**config.mk**
```make
export PLATFORM = asap7
export DESIGN_NAME = st2bus_pack
export DESIGN_NICKNAME = d
export VERILOG_FILES = /design/src/rtl/st2bus_pack_pkg.sv /design/src/rtl/st2bus_fifo2.sv /design/src/rtl/st2bus_pack.sv
export SDC_FILE = /design/constraint.sdc
export NUM_CORES = 2
export LEC_CHECK = 0
export BUFFER_PORTS_ARGS = -buffer_cell BUFx2_ASAP7_75t_R
export CORE_MARGIN = 3
export CORE_UTILIZATION = 55
export CORNER = TC
export CTS_CLUSTER_SIZE = 8
export DETAILED_ROUTE_END_ITERATION = 16
export GPL_TIMING_DRIVEN = 0
export PLACE_DENSITY = 0.73
export SYNTH_ARGS = -nofsm -noshare
export SYNTH_HDL_FRONTEND = slang
export SYNTH_SLANG_ARGS = --single-unit
```
**constraint.sdc**
```tcl
# times in ps, capacitances in fF
create_clock -name clk -period 850 [get_ports clk]
set_input_delay 85 -clock clk [delete_from_list [all_inputs] [get_ports clk]]
set_output_delay 85 -clock clk [all_outputs]
set_load 5 [all_outputs]
```
**src/rtl/st2bus_pack_pkg.sv**
```systemverilog
// Shared defaults, derived widths and FSM encoding for the stream-to-bus packer.
package st2bus_pack_pkg;
    localparam int BUS_W_DEF         = 512;
    localparam int ST_DEF            = 8;
    localparam int BYTES_PER_PKT_DEF = 128;
    localparam int LANES_DEF         = BUS_W_DEF / ST_DEF;

    typedef enum logic [1:0] {
        S_IDLE    = 2'd0,
        S_FILL    = 2'd1,
        S_DISCARD = 2'd2
    } state_e;

    function automatic int cnt_w(input int n);
        return (n > 1) ? $clog2(n) : 1;
    endfunction
endpackage

```
**src/rtl/st2bus_fifo2.sv**
```systemverilog
// Two-entry FIFO; entry 0 is always the head so outputs only move on a pop.
module st2bus_fifo2 #(
    parameter int W = 8
) (
    input  logic         clk,
    input  logic         rst_n,
    input  logic         push,
    input  logic [W-1:0] push_data,
    input  logic         pop,
    output logic [W-1:0] head,
    output logic [1:0]   count
);
    logic [W-1:0] e0_q, e0_d, e1_q, e1_d;
    logic [1:0]   cnt_q, cnt_d;
    logic         do_pop, do_push;

    always_comb begin
        do_pop  = pop && (cnt_q != 2'd0);
        do_push = push && ((cnt_q != 2'd2) || do_pop);
        e0_d    = e0_q;
        e1_d    = e1_q;
        cnt_d   = cnt_q;
        if (do_pop) begin
            e0_d  = e1_q;
            e1_d  = '0;
            cnt_d = cnt_q - 2'd1;
        end
        // Write slot is chosen from the post-pop occupancy so push+pop keeps order.
        if (do_push) begin
            if (cnt_d == 2'd0) e0_d = push_data;
            else               e1_d = push_data;
            cnt_d = cnt_d + 2'd1;
        end
    end

    always_ff @(posedge clk) begin
        if (!rst_n) begin
            e0_q  <= '0;
            e1_q  <= '0;
            cnt_q <= 2'd0;
        end else begin
            e0_q  <= e0_d;
            e1_q  <= e1_d;
            cnt_q <= cnt_d;
        end
    end

    assign head  = e0_q;
    assign count = cnt_q;
endmodule

```
**src/rtl/st2bus_pack.sv**
```systemverilog
// Packs decoded turbo bytes into BUS_W-bit little-endian words with packet framing checks.
// Handshake: a byte moves when st_valid && st_ready, a word when bus_valid && bus_ready.
module st2bus_pack
    import st2bus_pack_pkg::*;
#(
    parameter int BUS_W         = BUS_W_DEF,
    parameter int ST            = ST_DEF,
    parameter int BYTES_PER_PKT = BYTES_PER_PKT_DEF
) (
    input  logic             clk,
    input  logic             rst_n,
    input  logic [ST-1:0]    st_data,
    input  logic             st_valid,
    input  logic             st_sop,
    input  logic             st_eop,
    output logic             st_ready,
    output logic [BUS_W-1:0] bus_data,
    output logic             bus_valid,
    output logic             bus_last,
    output logic             bus_err,
    input  logic             bus_ready,
    output logic [15:0]      pkt_cnt,
    output logic [15:0]      err_cnt,
    output state_e           state_dbg
);
    localparam int LANES  = BUS_W / ST;
    localparam int LANE_W = cnt_w(LANES);
    localparam int BYTE_W = cnt_w(BYTES_PER_PKT);
    localparam logic [LANE_W-1:0] LAST_LANE = LANE_W'(LANES - 1);
    localparam logic [BYTE_W-1:0] LAST_BYTE = BYTE_W'(BYTES_PER_PKT - 1);

    state_e             state_q, state_d;
    logic [BUS_W-1:0]   asm_q, asm_d;
    logic [LANE_W-1:0]  lane_q, lane_d;
    logic [BYTE_W-1:0]  byte_q, byte_d;
    logic               pend_q, pend_d, pend_last_q, pend_last_d, pend_err_q, pend_err_d;
    logic [15:0]        pkt_cnt_q, pkt_cnt_d, err_cnt_q, err_cnt_d;

    logic               push, push_last, push_err;
    logic [BUS_W-1:0]   push_word, base_word, wr_word;
    logic [LANE_W-1:0]  base_lane;
    logic [BYTE_W-1:0]  base_byte;
    logic               take, end_pkt, bad_end;
    logic [BUS_W+1:0]   fifo_head;
    logic [1:0]         fifo_cnt;
    logic               fifo_pop, fifo_room;

    assign st_ready  = (fifo_cnt != 2'd2);
    assign bus_valid = (fifo_cnt != 2'd0);
    assign fifo_pop  = bus_valid && bus_ready;
    assign fifo_room = (fifo_cnt != 2'd2) || fifo_pop;

    always_comb begin
        state_d     = state_q;
        asm_d       = asm_q;
        lane_d      = lane_q;
        byte_d      = byte_q;
        pend_d      = pend_q;
        pend_last_d = pend_last_q;
        pend_err_d  = pend_err_q;
        pkt_cnt_d   = pkt_cnt_q;
        err_cnt_d   = err_cnt_q;
        push        = 1'b0;
        push_word   = '0;
        push_last   = 1'b0;
        push_err    = 1'b0;
        base_word   = asm_q;
        base_lane   = lane_q;
        base_byte   = byte_q;
        take        = 1'b0;
        wr_word     = '0;
        end_pkt     = 1'b0;
        bad_end     = 1'b0;

        // A finished word parked because two words completed on one byte goes out first.
        if (pend_q && fifo_room) begin
            push      = 1'b1;
            push_word = asm_q;
            push_last = pend_last_q;
            push_err  = pend_err_q;
            pend_d    = 1'b0;
            asm_d     = '0;
            base_word = '0;
            base_lane = '0;
        end

        if (st_valid && st_ready) begin
            if (st_sop) begin
                if (state_q == S_FILL && byte_q != '0 && !push) begin
                    push      = 1'b1;
                    push_word = asm_q;
                    push_last = 1'b1;
                    push_err  = 1'b1;
                end
                take      = 1'b1;
                base_word = '0;
                base_lane = '0;
                base_byte = '0;
            end else begin
                take = (state_q == S_FILL);
            end

            if (take) begin
                wr_word = base_word;
                for (int i = 0; i < LANES; i++) begin
                    if (base_lane == LANE_W'(i)) wr_word[i*ST +: ST] = st_data;
                end
                end_pkt = st_eop || (base_byte == LAST_BYTE);
                bad_end = end_pkt && !(st_eop && (base_byte == LAST_BYTE));
                if (end_pkt || base_lane == LAST_LANE) begin
                    lane_d = '0;
                    if (push) begin
                        pend_d      = 1'b1;
                        pend_last_d = end_pkt;
                        pend_err_d  = bad_end;
                        asm_d       = wr_word;
                    end else begin
                        push      = 1'b1;
                        push_word = wr_word;
                        push_last = end_pkt;
                        push_err  = bad_end;
                        asm_d     = '0;
                    end
                end else begin
                    asm_d  = wr_word;
                    lane_d = base_lane + LANE_W'(1);
                end
                if (end_pkt) begin
                    byte_d  = '0;
                    state_d = st_eop ? S_IDLE : S_DISCARD;
                end else begin
                    byte_d  = base_byte + BYTE_W'(1);
                    state_d = S_FILL;
                end
            end
        end

        if (push && push_last)             pkt_cnt_d = pkt_cnt_q + 16'd1;
        if (push && push_last && push_err) err_cnt_d = err_cnt_q + 16'd1;
    end

    always_ff @(posedge clk) begin
        if (!rst_n) begin
            state_q     <= S_IDLE;
            asm_q       <= '0;
            lane_q      <= '0;
            byte_q      <= '0;
            pend_q      <= 1'b0;
            pend_last_q <= 1'b0;
            pend_err_q  <= 1'b0;
            pkt_cnt_q   <= 16'd0;
            err_cnt_q   <= 16'd0;
        end else begin
            state_q     <= state_d;
            asm_q       <= asm_d;
            lane_q      <= lane_d;
            byte_q      <= byte_d;
            pend_q      <= pend_d;
            pend_last_q <= pend_last_d;
            pend_err_q  <= pend_err_d;
            pkt_cnt_q   <= pkt_cnt_d;
            err_cnt_q   <= err_cnt_d;
        end
    end

    st2bus_fifo2 #(.W(BUS_W + 2)) u_fifo (
        .clk       (clk),
        .rst_n     (rst_n),
        .push      (push),
        .push_data ({push_word, push_last, push_err}),
        .pop       (fifo_pop),
        .head      (fifo_head),
        .count     (fifo_cnt)
    );

    assign {bus_data, bus_last, bus_err} = fifo_head;
    assign pkt_cnt   = pkt_cnt_q;
    assign err_cnt   = err_cnt_q;
    assign state_dbg = state_q;
endmodule
```
**asap7_excerpts/config.mk**
```make
# Some lines of asap7/config.mk
# The design's config.mk overrides what is set with ?=.
export DONT_USE_CELLS          = *x1p*_ASAP7* *xp*_ASAP7*
export DONT_USE_CELLS          += SDF* ICG*
export IO_PLACER_H             ?= M4
export IO_PLACER_V             ?= M5
export MIN_ROUTING_LAYER       ?= M2
export MIN_CLK_ROUTING_LAYER   ?= M4
export MAX_ROUTING_LAYER       ?= M7
```
**asap7_excerpts/tech.lef**
```lef
# Some lines of asap7/lef/asap7_tech_1x_201209.lef
LAYER M2
  TYPE ROUTING ;
  DIRECTION HORIZONTAL ;
  WIDTH 0.018 ;
  PITCH 0.045 0.036 ;
END M2
LAYER M3
  TYPE ROUTING ;
  DIRECTION VERTICAL ;
  PITCH 0.036 ;
  WIDTH 0.018 ;
END M3
LAYER M4
  TYPE ROUTING ;
  DIRECTION HORIZONTAL ;
  PITCH 0.048 ;
  WIDTH 0.024 ;
END M4
LAYER M5
  TYPE ROUTING ;
  DIRECTION VERTICAL ;
  PITCH 0.048 ;
  WIDTH 0.024 ;
END M5
LAYER M6
  TYPE ROUTING ;
  DIRECTION HORIZONTAL ;
  PITCH 0.064 ;
  WIDTH 0.032 ;
END M6
LAYER M7
  TYPE ROUTING ;
  DIRECTION VERTICAL ;
  PITCH 0.064 ;
  WIDTH 0.032 ;
  TYPE ROUTING ;
  DIRECTION VERTICAL ;
END M7
# Some lines of asap7/lef/asap7sc7p5t_28_R_1x_220121a.lef
SITE asap7sc7p5t
  CLASS CORE ;
  SIZE 0.054 BY 0.270 ;
END asap7sc7p5t
```
**asap7_excerpts/setRC.tcl**
```tcl
# Some lines of asap7/setRC.tcl
# kohm/um and fF/um, for estimates until the routed wires are extracted.
set_layer_rc -layer M2 -resistance 4.62311E-02 -capacitance 1.84542E-01
set_layer_rc -layer M3 -resistance 3.63251E-02 -capacitance 1.53955E-01
set_layer_rc -layer M4 -resistance 2.03083E-02 -capacitance 1.89434E-01
set_layer_rc -layer M5 -resistance 1.93005E-02 -capacitance 1.71593E-01
set_layer_rc -layer M6 -resistance 1.18619E-02 -capacitance 1.76146E-01
set_layer_rc -layer M7 -resistance 1.25311E-02 -capacitance 1.47030E-01
set_wire_rc -signal -resistance 3.23151E-02 -capacitance 1.73323E-01
set_wire_rc -clock -resistance 5.13971E-02 -capacitance 1.44549E-01
```
**asap7_excerpts/cells.lib**
```liberty
/* An excerpt, not the whole library; the values are those that the flow read. It holds, for a
   selection of cell families, the type with the most instances after synthesis. It also covers part
   of the worst setup path after synthesis. Delay tables are given for some arcs of that path. The
   other tables are samples, cut to their first index points. All files have the units and
   conditions of the first. Everything else is left out. */
/* asap7/lib/NLDM/asap7sc7p5t_INVBUF_RVT_TT_nldm_220122.lib.gz */
library (asap7sc7p5t_INVBUF_RVT_TT_nldm_211120) {
  delay_model : table_lookup;
  capacitive_load_unit (1,ff);
  leakage_power_unit : "1pW";
  time_unit : "1ps";
  voltage_unit : "1V";
  nom_temperature : 25;
  nom_voltage : 0.7;
  operating_conditions (PVT_0P7V_25C) {
    process : 1;
    temperature : 25;
    voltage : 0.7;
  }
  lu_table_template (delay_template_7x7_x1) {
    variable_1 : input_net_transition;
    variable_2 : total_output_net_capacitance;
  }
  cell (BUFx12f_ASAP7_75t_R) {
    area : 0.26244;
    pin (Y) {
      direction : output;
      function : "A";
      timing () {
        related_pin : "A";
        timing_sense : positive_unate;
        timing_type : combinational;
        cell_rise (delay_template_7x7_x1) {
          index_1 ("5, 10, 20, 40, 80, 160, 320");
          index_2 ("5.76, 11.52, 23.04, 46.08, 92.16, 184.32, 368.64");
          values ( \
            "15.1862, 17.7752, 22.2719, 30.6077, 46.8387, 79.0733, 143.455", \
            "16.961, 19.547, 24.0485, 32.4115, 48.6556, 80.9249, 145.258", \
            "20.194, 22.7676, 27.2723, 35.6106, 51.8465, 84.1, 148.491", \
            "25.062, 27.7024, 32.2982, 40.6709, 56.8764, 89.1262, 153.534", \
            "31.7529, 34.5034, 39.1339, 47.5545, 63.868, 96.2138, 160.479", \
            "40.5799, 43.5814, 48.4611, 56.9025, 73.1442, 105.411, 169.9", \
            "51.7309, 55.1891, 60.4784, 69.1332, 85.4139, 117.54, 181.874" \
          );
        }
      }
    }
    pin (A) {
      direction : input;
      capacitance : 2.34288;
    }
  }
  cell (BUFx2_ASAP7_75t_R) {
    area : 0.0729;
    leakage_power () {
      value : 136.426;
    }
    pin (Y) {
      direction : output;
      function : "A";
    }
    pin (A) {
      direction : input;
      capacitance : 0.534279;
    }
  }
  cell (INVx1_ASAP7_75t_R) {
    area : 0.04374;
    leakage_power () {
      value : 51.1588;
    }
    pin (Y) {
      direction : output;
      function : "!A";
    }
    pin (A) {
      direction : input;
      capacitance : 0.619928;
    }
  }
}
/* asap7/lib/NLDM/asap7sc7p5t_SEQ_RVT_TT_nldm_220123.lib */
library (asap7sc7p5t_SEQ_RVT_TT_nldm_220123) {
  power_lut_template (passive_power_template_7x1) {
    variable_1 : input_transition_time;
  }
  cell (DFFHQNx1_ASAP7_75t_R) {
    area : 0.2916;
    leakage_power () {
      value : 229.737;
    }
    pin (QN) {
      direction : output;
      function : "IQN";
    }
    pin (CLK) {
      direction : input;
      capacitance : 0.474736;
      internal_power () {
        when : "(!D * !QN)";
        fall_power (passive_power_template_7x1) {
          index_1 ("5, 10, 20");
          values ( \
            "0.573837, 0.570405, 0.564506" \
          );
        }
      }
    }
    pin (D) {
      direction : input;
      capacitance : 0.558822;
    }
    ff (IQN,IQNN) {
      clocked_on : "CLK";
      next_state : "!D";
    }
  }
}
/* asap7/lib/NLDM/asap7sc7p5t_SIMPLE_RVT_TT_nldm_211120.lib.gz */
library (asap7sc7p5t_SIMPLE_RVT_TT_nldm_211120) {
  lu_table_template (delay_template_7x7_x1) {
    variable_1 : input_net_transition;
    variable_2 : total_output_net_capacitance;
  }
  cell (AND3x2_ASAP7_75t_R) {
    area : 0.10206;
    pin (Y) {
      direction : output;
      function : "(A * B * C)";
      timing () {
        related_pin : "B";
        timing_sense : positive_unate;
        timing_type : combinational;
        cell_rise (delay_template_7x7_x1) {
          index_1 ("5, 10, 20, 40, 80, 160, 320");
          index_2 ("1.44, 2.88, 5.76, 11.52, 23.04, 46.08, 92.16");
          values ( \
            "27.904, 32.1262, 39.1463, 51.4735, 74.7174, 120.482, 211.726", \
            "29.0595, 33.2905, 40.3121, 52.6386, 75.8912, 121.662, 212.906", \
            "31.3807, 35.5937, 42.6091, 54.9426, 78.1903, 123.965, 215.21", \
            "35.785, 40.0174, 47.0362, 59.3252, 82.5819, 128.347, 219.592", \
            "42.7308, 47.1305, 54.3106, 66.9038, 90.23, 136.007, 227.258", \
            "52.5649, 57.1398, 64.5052, 77.1534, 100.608, 146.65, 237.858", \
            "66.2112, 71.3897, 79.162, 92.08, 115.594, 161.449, 252.999" \
          );
        }
      }
    }
    pin (A) {
      direction : input;
      capacitance : 0.590458;
    }
    pin (B) {
      direction : input;
      capacitance : 0.550805;
    }
    pin (C) {
      direction : input;
      capacitance : 0.584114;
    }
  }
}
```
# Yosys cells after proc, flatten, opt, wreduce, memory -nomap -nowiden
# Index checks and enable logic that the tools add are counted.
# W data, S select, Z words.
[word_totals]
ff_bits = 1592
output_inout_bits = 550
elab_cells = 229
[classes]
add_sub_neg = 6
n_eq_ne = 66
muxes = 122
reduce_logical = 23
[op_table]
columns = ["cell", "count"]
rows = [
  ["$mux W512", 13],
  ["$mux W514", 6],
  ["$mux W8", 64],
  ["$eq A6 B6 Y1 const B", 32],
  ["$eq A6 B5 Y1 const B", 16],
  ["$eq A6 B4 Y1 const B", 8],
  ["$add A16 B1 Y16 const B", 2],
  ["$mux W1", 28],
  ["$eq A6 B3 Y1 const B", 4],
  ["$mux W6", 4],
  ["$mux W7", 3],
  ["$eq A6 B2 Y1 const B", 2],
  ["$logic_and A1 B1 Y1", 11],
  ["$mux W2", 4],
  ["$add A7 B1 Y7 const B", 1],
  ["$eq A7 B7 Y1 const B", 1],
  ["$reduce_bool A7 Y1", 1],
  ["$add A6 B1 Y6 const B", 1],
  ["$eq A6 B1 Y1 const B", 1],
  ["$logic_not A6 Y1", 1],
  ["$logic_or A1 B1 Y1", 4],
  ["$reduce_and A4 Y1", 1],
  ["$add A2 B1 Y2 const B", 1],
  ["$eq A2 B1 Y1 const B", 1],
  ["other kinds (6)", 7],
]

# Depth between registers and ports, before layout
[depth]
depth_word = 16
mapped_depth = 12

# By module
# A second synthesis with hierarchy kept.
[hier_totals]
cells_unflattened = 10246
area_unflattened_um2 = 1272.761
[modules_own_cells]
columns = ["module", "n_inst", "cells_each", "area_each_um2", "seq_area_each_um2"]
rows = [
  ["st2bus_fifo2", 1, 6246, 766.937, 300.348],
  ["st2bus_pack", 1, 4000, 505.824, 163.879],
]

# Worst setup path after synthesis
# No wires, ideal clock.
[synth_timing]
path_kind = "input port to flip-flop"
from = "in st_sop"
to = "reg u_fifo.e0_q[500] (netlist: u_fifo.head[500])"
setup_time_ps = 20.3
arrival_time_ps = 390.8
required_ps = 829.7
slack_ps = 439.0
path_stages = 11
path_cell_list = "BUFx6f OR4x1 OAI21x1 AO21x1 BUFx6f AO21x2 AND3x2 AND2x6 BUFx12f BUFx6f AO221x2"
[synth_via]
elab_chain_cells = 10
[synth_lines]
columns = ["element", "line", "source"]
rows = [
  ["start: declaration", "st2bus_pack.sv:14", "input logic st_sop,"],
  ["$mux W6 or $mux W7 (tied branches)", "st2bus_pack.sv:88", "if (st_sop) begin"],
  ["$mux W6 or $mux W7 (tied branches)", "st2bus_pack.sv:87", "if (st_valid && st_ready) begin"],
  ["$eq A6 B6 Y1 or $eq A7 B7 Y1 (tied branches)", "st2bus_pack.sv:106, st2bus_pack.sv:108", ""],
  ["$mux W8 or $logic_or A1 B1 Y1 (tied branches)", "st2bus_pack.sv:106, st2bus_pack.sv:108", ""],
  ["$mux W512 or $logic_or A1 B1 Y1 (tied branches)", "st2bus_pack.sv:112, st2bus_pack.sv:110", ""],
  ["$mux W512 or $mux W1 (tied branches)", "st2bus_pack.sv:110", "if (end_pkt || base_lane == LAST_LANE) begin"],
  ["$mux W512 or $mux W1 (tied branches)", "st2bus_pack.sv:103", "if (take) begin"],
  ["$mux W512 or $mux W1 (tied branches)", "st2bus_pack.sv:87", ""],
  ["$mux W514 or $logic_and A1 B1 Y1 (tied branches)", "st2bus_fifo2.sv:30, st2bus_fifo2.sv:19", ""],
  ["$mux W514 (*)", "st2bus_fifo2.sv:29", "if (do_push) begin"],
  ["end signal: assignment", "st2bus_fifo2.sv:38", "e0_q <= '0;"],
  ["end signal: assignment", "st2bus_fifo2.sv:42", "e0_q <= e0_d;"],
  ["end: declaration", "st2bus_fifo2.sv:13", "logic [W-1:0] e0_q, e0_d, e1_q, e1_d;"],
]
# Every way passes the cells marked *; elsewhere a longest branch is shown, timed or not. The select of a mux whose other input is x is not followed.
# A chain may end at the register's enable or synchronous reset.

# Final worst setup path
[layout_timing]
from = "reg lane_q[2]"
to = "reg u_fifo.e1_q[145]"
[layout_via]
elab_chain_cells = 11
[layout_lines]
columns = ["element", "line", "source"]
rows = [
  ["start: declaration", "st2bus_pack.sv:34", "logic [LANE_W-1:0] lane_q, lane_d;"],
  ["start signal: assignment", "st2bus_pack.sv:156", "lane_q <= lane_d;"],
  ["$mux W6 (*)", "st2bus_pack.sv:76", "if (pend_q && fifo_room) begin"],
  ["$mux W6 (*)", "st2bus_pack.sv:88", ""],
  ["$mux W6 (*)", "st2bus_pack.sv:87", ""],
  ["$eq A6 B5 Y1", "st2bus_pack.sv:106", "if (base_lane == LANE_W'(i)) wr_word[i*ST +: ST] = st_data;"],
  ["$mux W8", "st2bus_pack.sv:106", ""],
  ["$mux W512", "st2bus_pack.sv:112", "if (push) begin"],
  ["$mux W512", "st2bus_pack.sv:110", ""],
  ["$mux W512", "st2bus_pack.sv:103", ""],
  ["$mux W512", "st2bus_pack.sv:87", ""],
  ["$mux W514", "st2bus_fifo2.sv:30", "if (cnt_d == 2'd0) e0_d = push_data;"],
  ["$mux W514 (*)", "st2bus_fifo2.sv:29", ""],
  ["end signal: assignment", "st2bus_fifo2.sv:39", "e1_q <= '0;"],
  ["end signal: assignment", "st2bus_fifo2.sv:43", "e1_q <= e1_d;"],
  ["end: declaration", "st2bus_fifo2.sv:13", ""],
]
# Marked as above.

# The excerpt's cells in the synthesized netlist
[synth_cells_by_type]
columns = ["lib_cell", "count", "area_um2"]
rows = [
  ["DFFHQNx1", 1592, 464.227],
  ["INVx1", 1480, 64.735],
  ["BUFx2", 932, 67.943],
  ["BUFx12f", 6, 1.575],
  ["AND3x2", 2, 0.204],
  ["types not in the excerpt (39)", 5113, 532.651],
  ["total", 9125, 1131.335],
]

# Slew, load and delay along the worst setup path after synthesis
# No wires, ideal clock.
[synth_launch]
path_kind = "input port to flip-flop"
input_arrival_ps = 85.0
[synth_arcs]
columns = ["lib_cell", "arc", "edge_in_out", "input_transition_ps", "fanout", "output_load_fF", "arc_delay_ps", "out_arrival_ps"]
rows = [
  ["BUFx6f", "A->Y", "fall->fall", 0.0, 8, 5.04, 15.7, 100.7],
  ["OR4x1", "D->Y", "fall->fall", 10.4, 3, 2.06, 44.6, 145.4],
  ["OAI21x1", "A2->Y", "fall->rise", 23.4, 4, 3.23, 25.1, 170.4],
  ["AO21x1", "B->Y", "rise->rise", 36.5, 1, 1.20, 24.0, 194.5],
  ["BUFx6f", "A->Y", "rise->rise", 15.6, 9, 5.65, 20.6, 215.0],
  ["AO21x2", "A2->Y", "rise->rise", 12.7, 5, 5.78, 32.7, 247.8],
  ["AND3x2", "B->Y", "rise->rise", 30.3, 3, 2.04, 35.4, 283.2],
  ["AND2x6", "B->Y", "rise->rise", 18.3, 8, 12.18, 33.5, 316.6],
  ["BUFx12f", "A->Y", "rise->rise", 24.6, 10, 12.02, 24.1, 340.7],
  ["BUFx6f", "A->Y", "rise->rise", 14.7, 10, 5.05, 19.8, 360.5],
  ["AO221x2", "A2->Y", "rise->rise", 11.8, 1, 0.56, 30.3, 390.8],
]
[synth_capture]
arrival_time_ps = 390.8
required_ps = 829.7
slack_ps = 439.0

==> results.toml <==
[worst_setup_path]
crit_arrival_ps = 626
critPathTopFamily = "simple AND/OR/NAND/NOR gates"
cpPeakStageDelay_ps = 74
cp-start-kind = "flop"
cp_slowest_cell = "BUFx2"
cp_num_buf_inv = 3
required_ps = 953
cp_max_fo = 10
critPathKind = "reg2reg"
end_kind = "flop"
crit_chain = "NOR2x1 -> AND4x1 -> AO21x1 -> BUFx6f -> AO21x2 -> NAND3x1 -> BUFx2 -> BUFx2 -> AND4x1 -> AO21x1"

[sta]
maxSlewViolCount = 0
setup_tns_ps = 0
rsz0062_at_grt = "false"
tightest_slew_ps = 166.4
finalHoldViolations = 0
finalClockSkew_ps = 17.04
setup_viol = 0
min_period_ps = 522.9
fin_crit_sh_pct = 61.52
fmax_mhz = 1912
relSlewSlack_pct = 48.00

[power_and_ir_drop]
peakVddDrop_uv = 2788
clockPowerShare_pct = 57.6
power_frac_seq_pct = 36.5
netSwitchingFraction_pct = 20.56
p_int_mw = 4.920
p_leak_nw = 1336
power.switching_mw = 1.274
power_density_nw_per_um2 = 4828
p_comb_share_pct = 5.9

[yosys]
synthArstFlopShare_pct = 0
syn_inst = 9125
synth_nets = 9139
syn-cell-area_um2 = 1131
ys_seq_elements = 1592
ys_seq_area_share_pct = 41.03
synth.avg_cell_area_um2 = 0.1240
yosysWarnings = 1
synthDistinctLibCells = 44
synth_top_flop_cell = "DFFHQNx1"

[worst_hold_path]
hold_path.class = "in2reg"

[outcome]
status = "complete, no violations"

[route]
vias = 94120
ant_nets = 0
drc = 0
post_drt_wl_per_cell_um = 3.533
routed_via_density = 9.113
drt_iter0_drc = 2945
m2_length_um = 11890
wl_m3_um = 16450
wl_m4_um = 6178
drt-total-wl_um = 36490
firstDrtPassIters = 6

[finish]
antenna_cells = 0
syn_to_final_growth_pct = 13.42
final_cell_area_um2 = 1283
drive_above_1_share_pct = 32.45
final_util_pct = 62.81
nets = 9912
num-fill-cells = 10420

[die]
ioPinCount = 564
start_util_pct = 55.38
die_h_um = 51.35
die_w_um = 51.35
fp.dieArea_um2 = 2637
rows = 167
core_um2 = 2043

[clock_tree]
cts_sinks = 1592
htreeDepth = 4
cts_made_buffers = 216
cts_tree = "done"
clk_pin_slew_worst_paths_ps = 12
clk_latency_ps = 128
post-cts-setup-buffers = 0
clockBufferDepth = 3
root_buffer = "BUFx16f"
post_cts_resize_count = 0

[global_route]
grt_max_degree = 17
grt_pass1_wl_um = 50620
grt_pass1_vias = 78780
grt_overflow_total = 0
grtUsageTotal_pct = 15.62

[placement]
post_dp_cell_area_um2 = 1184
gp_congestion = 0.6352
io_buffer_count = 553
dpl.hpwl_um = 26490

[run]
drv_cap = 0
-- path summary, 6_finish.rpt --
path               from               end  slack [ps]  cells past startpoint
max           lane_q[2]  u_fifo.e1_q[145]         327                     10
min              st_eop      state_dbg[1]          24                      4
max reg2reg   lane_q[2]  u_fifo.e1_q[145]         327                     10
min reg2reg  asm_q[509]        asm_q[509]          60                      2
-- logic make-up (layout without fill, tap and decap cells) --
logic type | count (synthesis) | count (layout) | synth area share [%]
XOR/XNOR | 14 | 14 | 0.1985
AND/OR/NAND/NOR | 2350 | 2350 | 19.14
buffers and inverters | 2529 | 3314 | 12.94
AO/OA/AOI/OAI | 2640 | 2640 | 26.69
flip-flops | 1592 | 1592 | 41.03
-- layout by cell type, fill, tap and decap left out, types with 6 or more instances in the layout --
cell / instances
NAND2x1: 33
NOR2x1: 626
BUFx24: 217
BUFx2: 1487
AO32x1: 594
AO22x1: 16
BUFx4f: 16
OAI21x1: 60
AO21x1: 640
AND3x1: 902
AO221x1: 24
OR2x2: 6
OAI22x1: 8
XNOR2x2: 13
BUFx12f: 6
AND2x2: 68
INVx1: 1480
OR4x1: 9
BUFx3: 59
DFFHQNx1: 1592
OA21x2: 593
OA211x2: 197
OR3x1: 14
BUFx6f: 34
OA31x2: 15
AO22x2: 186
AOI21x1: 8
AO221x2: 294
AND4x1: 671
-- worst reg2reg max path, delay by kind of cell (launching register included) --
kind | cells | stage delay, ps
compound gates | 3 | 82
simple gates | 4 | 185
flops | 1 | 71
buf+inv | 3 | 164
-- power by group through the flow --
stage / Clock (mW) / Combinational, mW / Sequential, mW
final: 3.57 / 0.368 / 2.26
after global placement: 0 / 0.355 / 2.32
after detailed placement: 0 / 0.358 / 2.32
after CTS: 3.56 / 0.359 / 2.26
after floorplan: 0 / 0.265 / 2.32
after global routing: 3.65 / 0.374 / 2.26
-- layer usage --
layer	vias up	share of wire [%]	track usage [%]
M1	33610	-	-
M2	50190	33	33.83
M3	8981	45	29.86
M4	1283	17	7.732
M5	53	5.1	5.022
M6	10	0.21	0.1943
M7	-	0.093	0.03953
-- flip-flops by register name (all words and copies together), names as in the netlist --
signal	count
pend_last_q	1
lane_q	6
pend_q	1
state_dbg	2
pkt_cnt	16
u_fifo.head	514
pend_err_q	1
asm_q	512
byte_q	7
u_fifo.count	2
err_cnt	16
u_fifo.e1_q	514
-- stage by stage --
stage,hold slack (ps),worst slack [ps],cells,total power [mW]
floorplan,57.34,439.0,9125,2.581
global route,16.70,322.2,10330,6.284
CTS,6.732,330.3,10330,6.182
finish,23.99,327.1,10330,6.195
detailed placement,59.03,317.6,10100,2.674
global placement,58.69,321.5,10100,2.671
-- cell type report --
cell class | count | area, um^2 | area share [%]
clock buffers | 218 | 95.24 | 7.422
clock inverters | 12 | 3.966 | 0.3091
inverters | 1481 | 64.79 | 5.049
well taps | 418 | 12.19 | 0.9499
repair buffers | 555 | 40.46 | 3.153
flip-flops and latches | 1592 | 464.2 | 36.18
plain buffers | 1048 | 81.60 | 6.359
multi-input cells | 5004 | 520.7 | 40.58
-- repair_timing --
| item | in CTS | in global routing |
|---|---|---|
| endpoints found under the hold margin | 2 | 0 |
| hold buffers | 2 | 0 |
| endpoints found under the setup margin | 0 | 0 |
-- cells in the mapped netlist (6+ instances only) --
library cell | count | share of area [%]
DFFHQNx1 | 1592 | 41
INVx1 | 1480 | 5.7
BUFx2 | 932 | 6.0
AND3x1 | 902 | 7.0
AND4x1 | 671 | 6.1
AO21x1 | 640 | 4.9
NOR2x1 | 626 | 4.8
AO32x1 | 594 | 6.1
OA21x2 | 593 | 5.3
AO221x2 | 294 | 4.2
OA211x2 | 197 | 2.0
AO22x2 | 186 | 2.4
AND2x2 | 68 | 0.53
OAI21x1 | 60 | 0.62
BUFx3 | 59 | 0.46
BUFx6f | 34 | 0.44
NAND2x1 | 33 | 0.26
AO221x1 | 24 | 0.31
AO22x1 | 16 | 0.19
BUFx4f | 16 | 0.16
OA31x2 | 15 | 0.29
OR3x1 | 14 | 0.11
XNOR2x2 | 13 | 0.18
OR4x1 | 9 | 0.081
AOI21x1 | 8 | 0.082
OAI22x1 | 8 | 0.10
BUFx12f | 6 | 0.14
OR2x2 | 6 | 0.046
(Power assumes the default switching activity.)
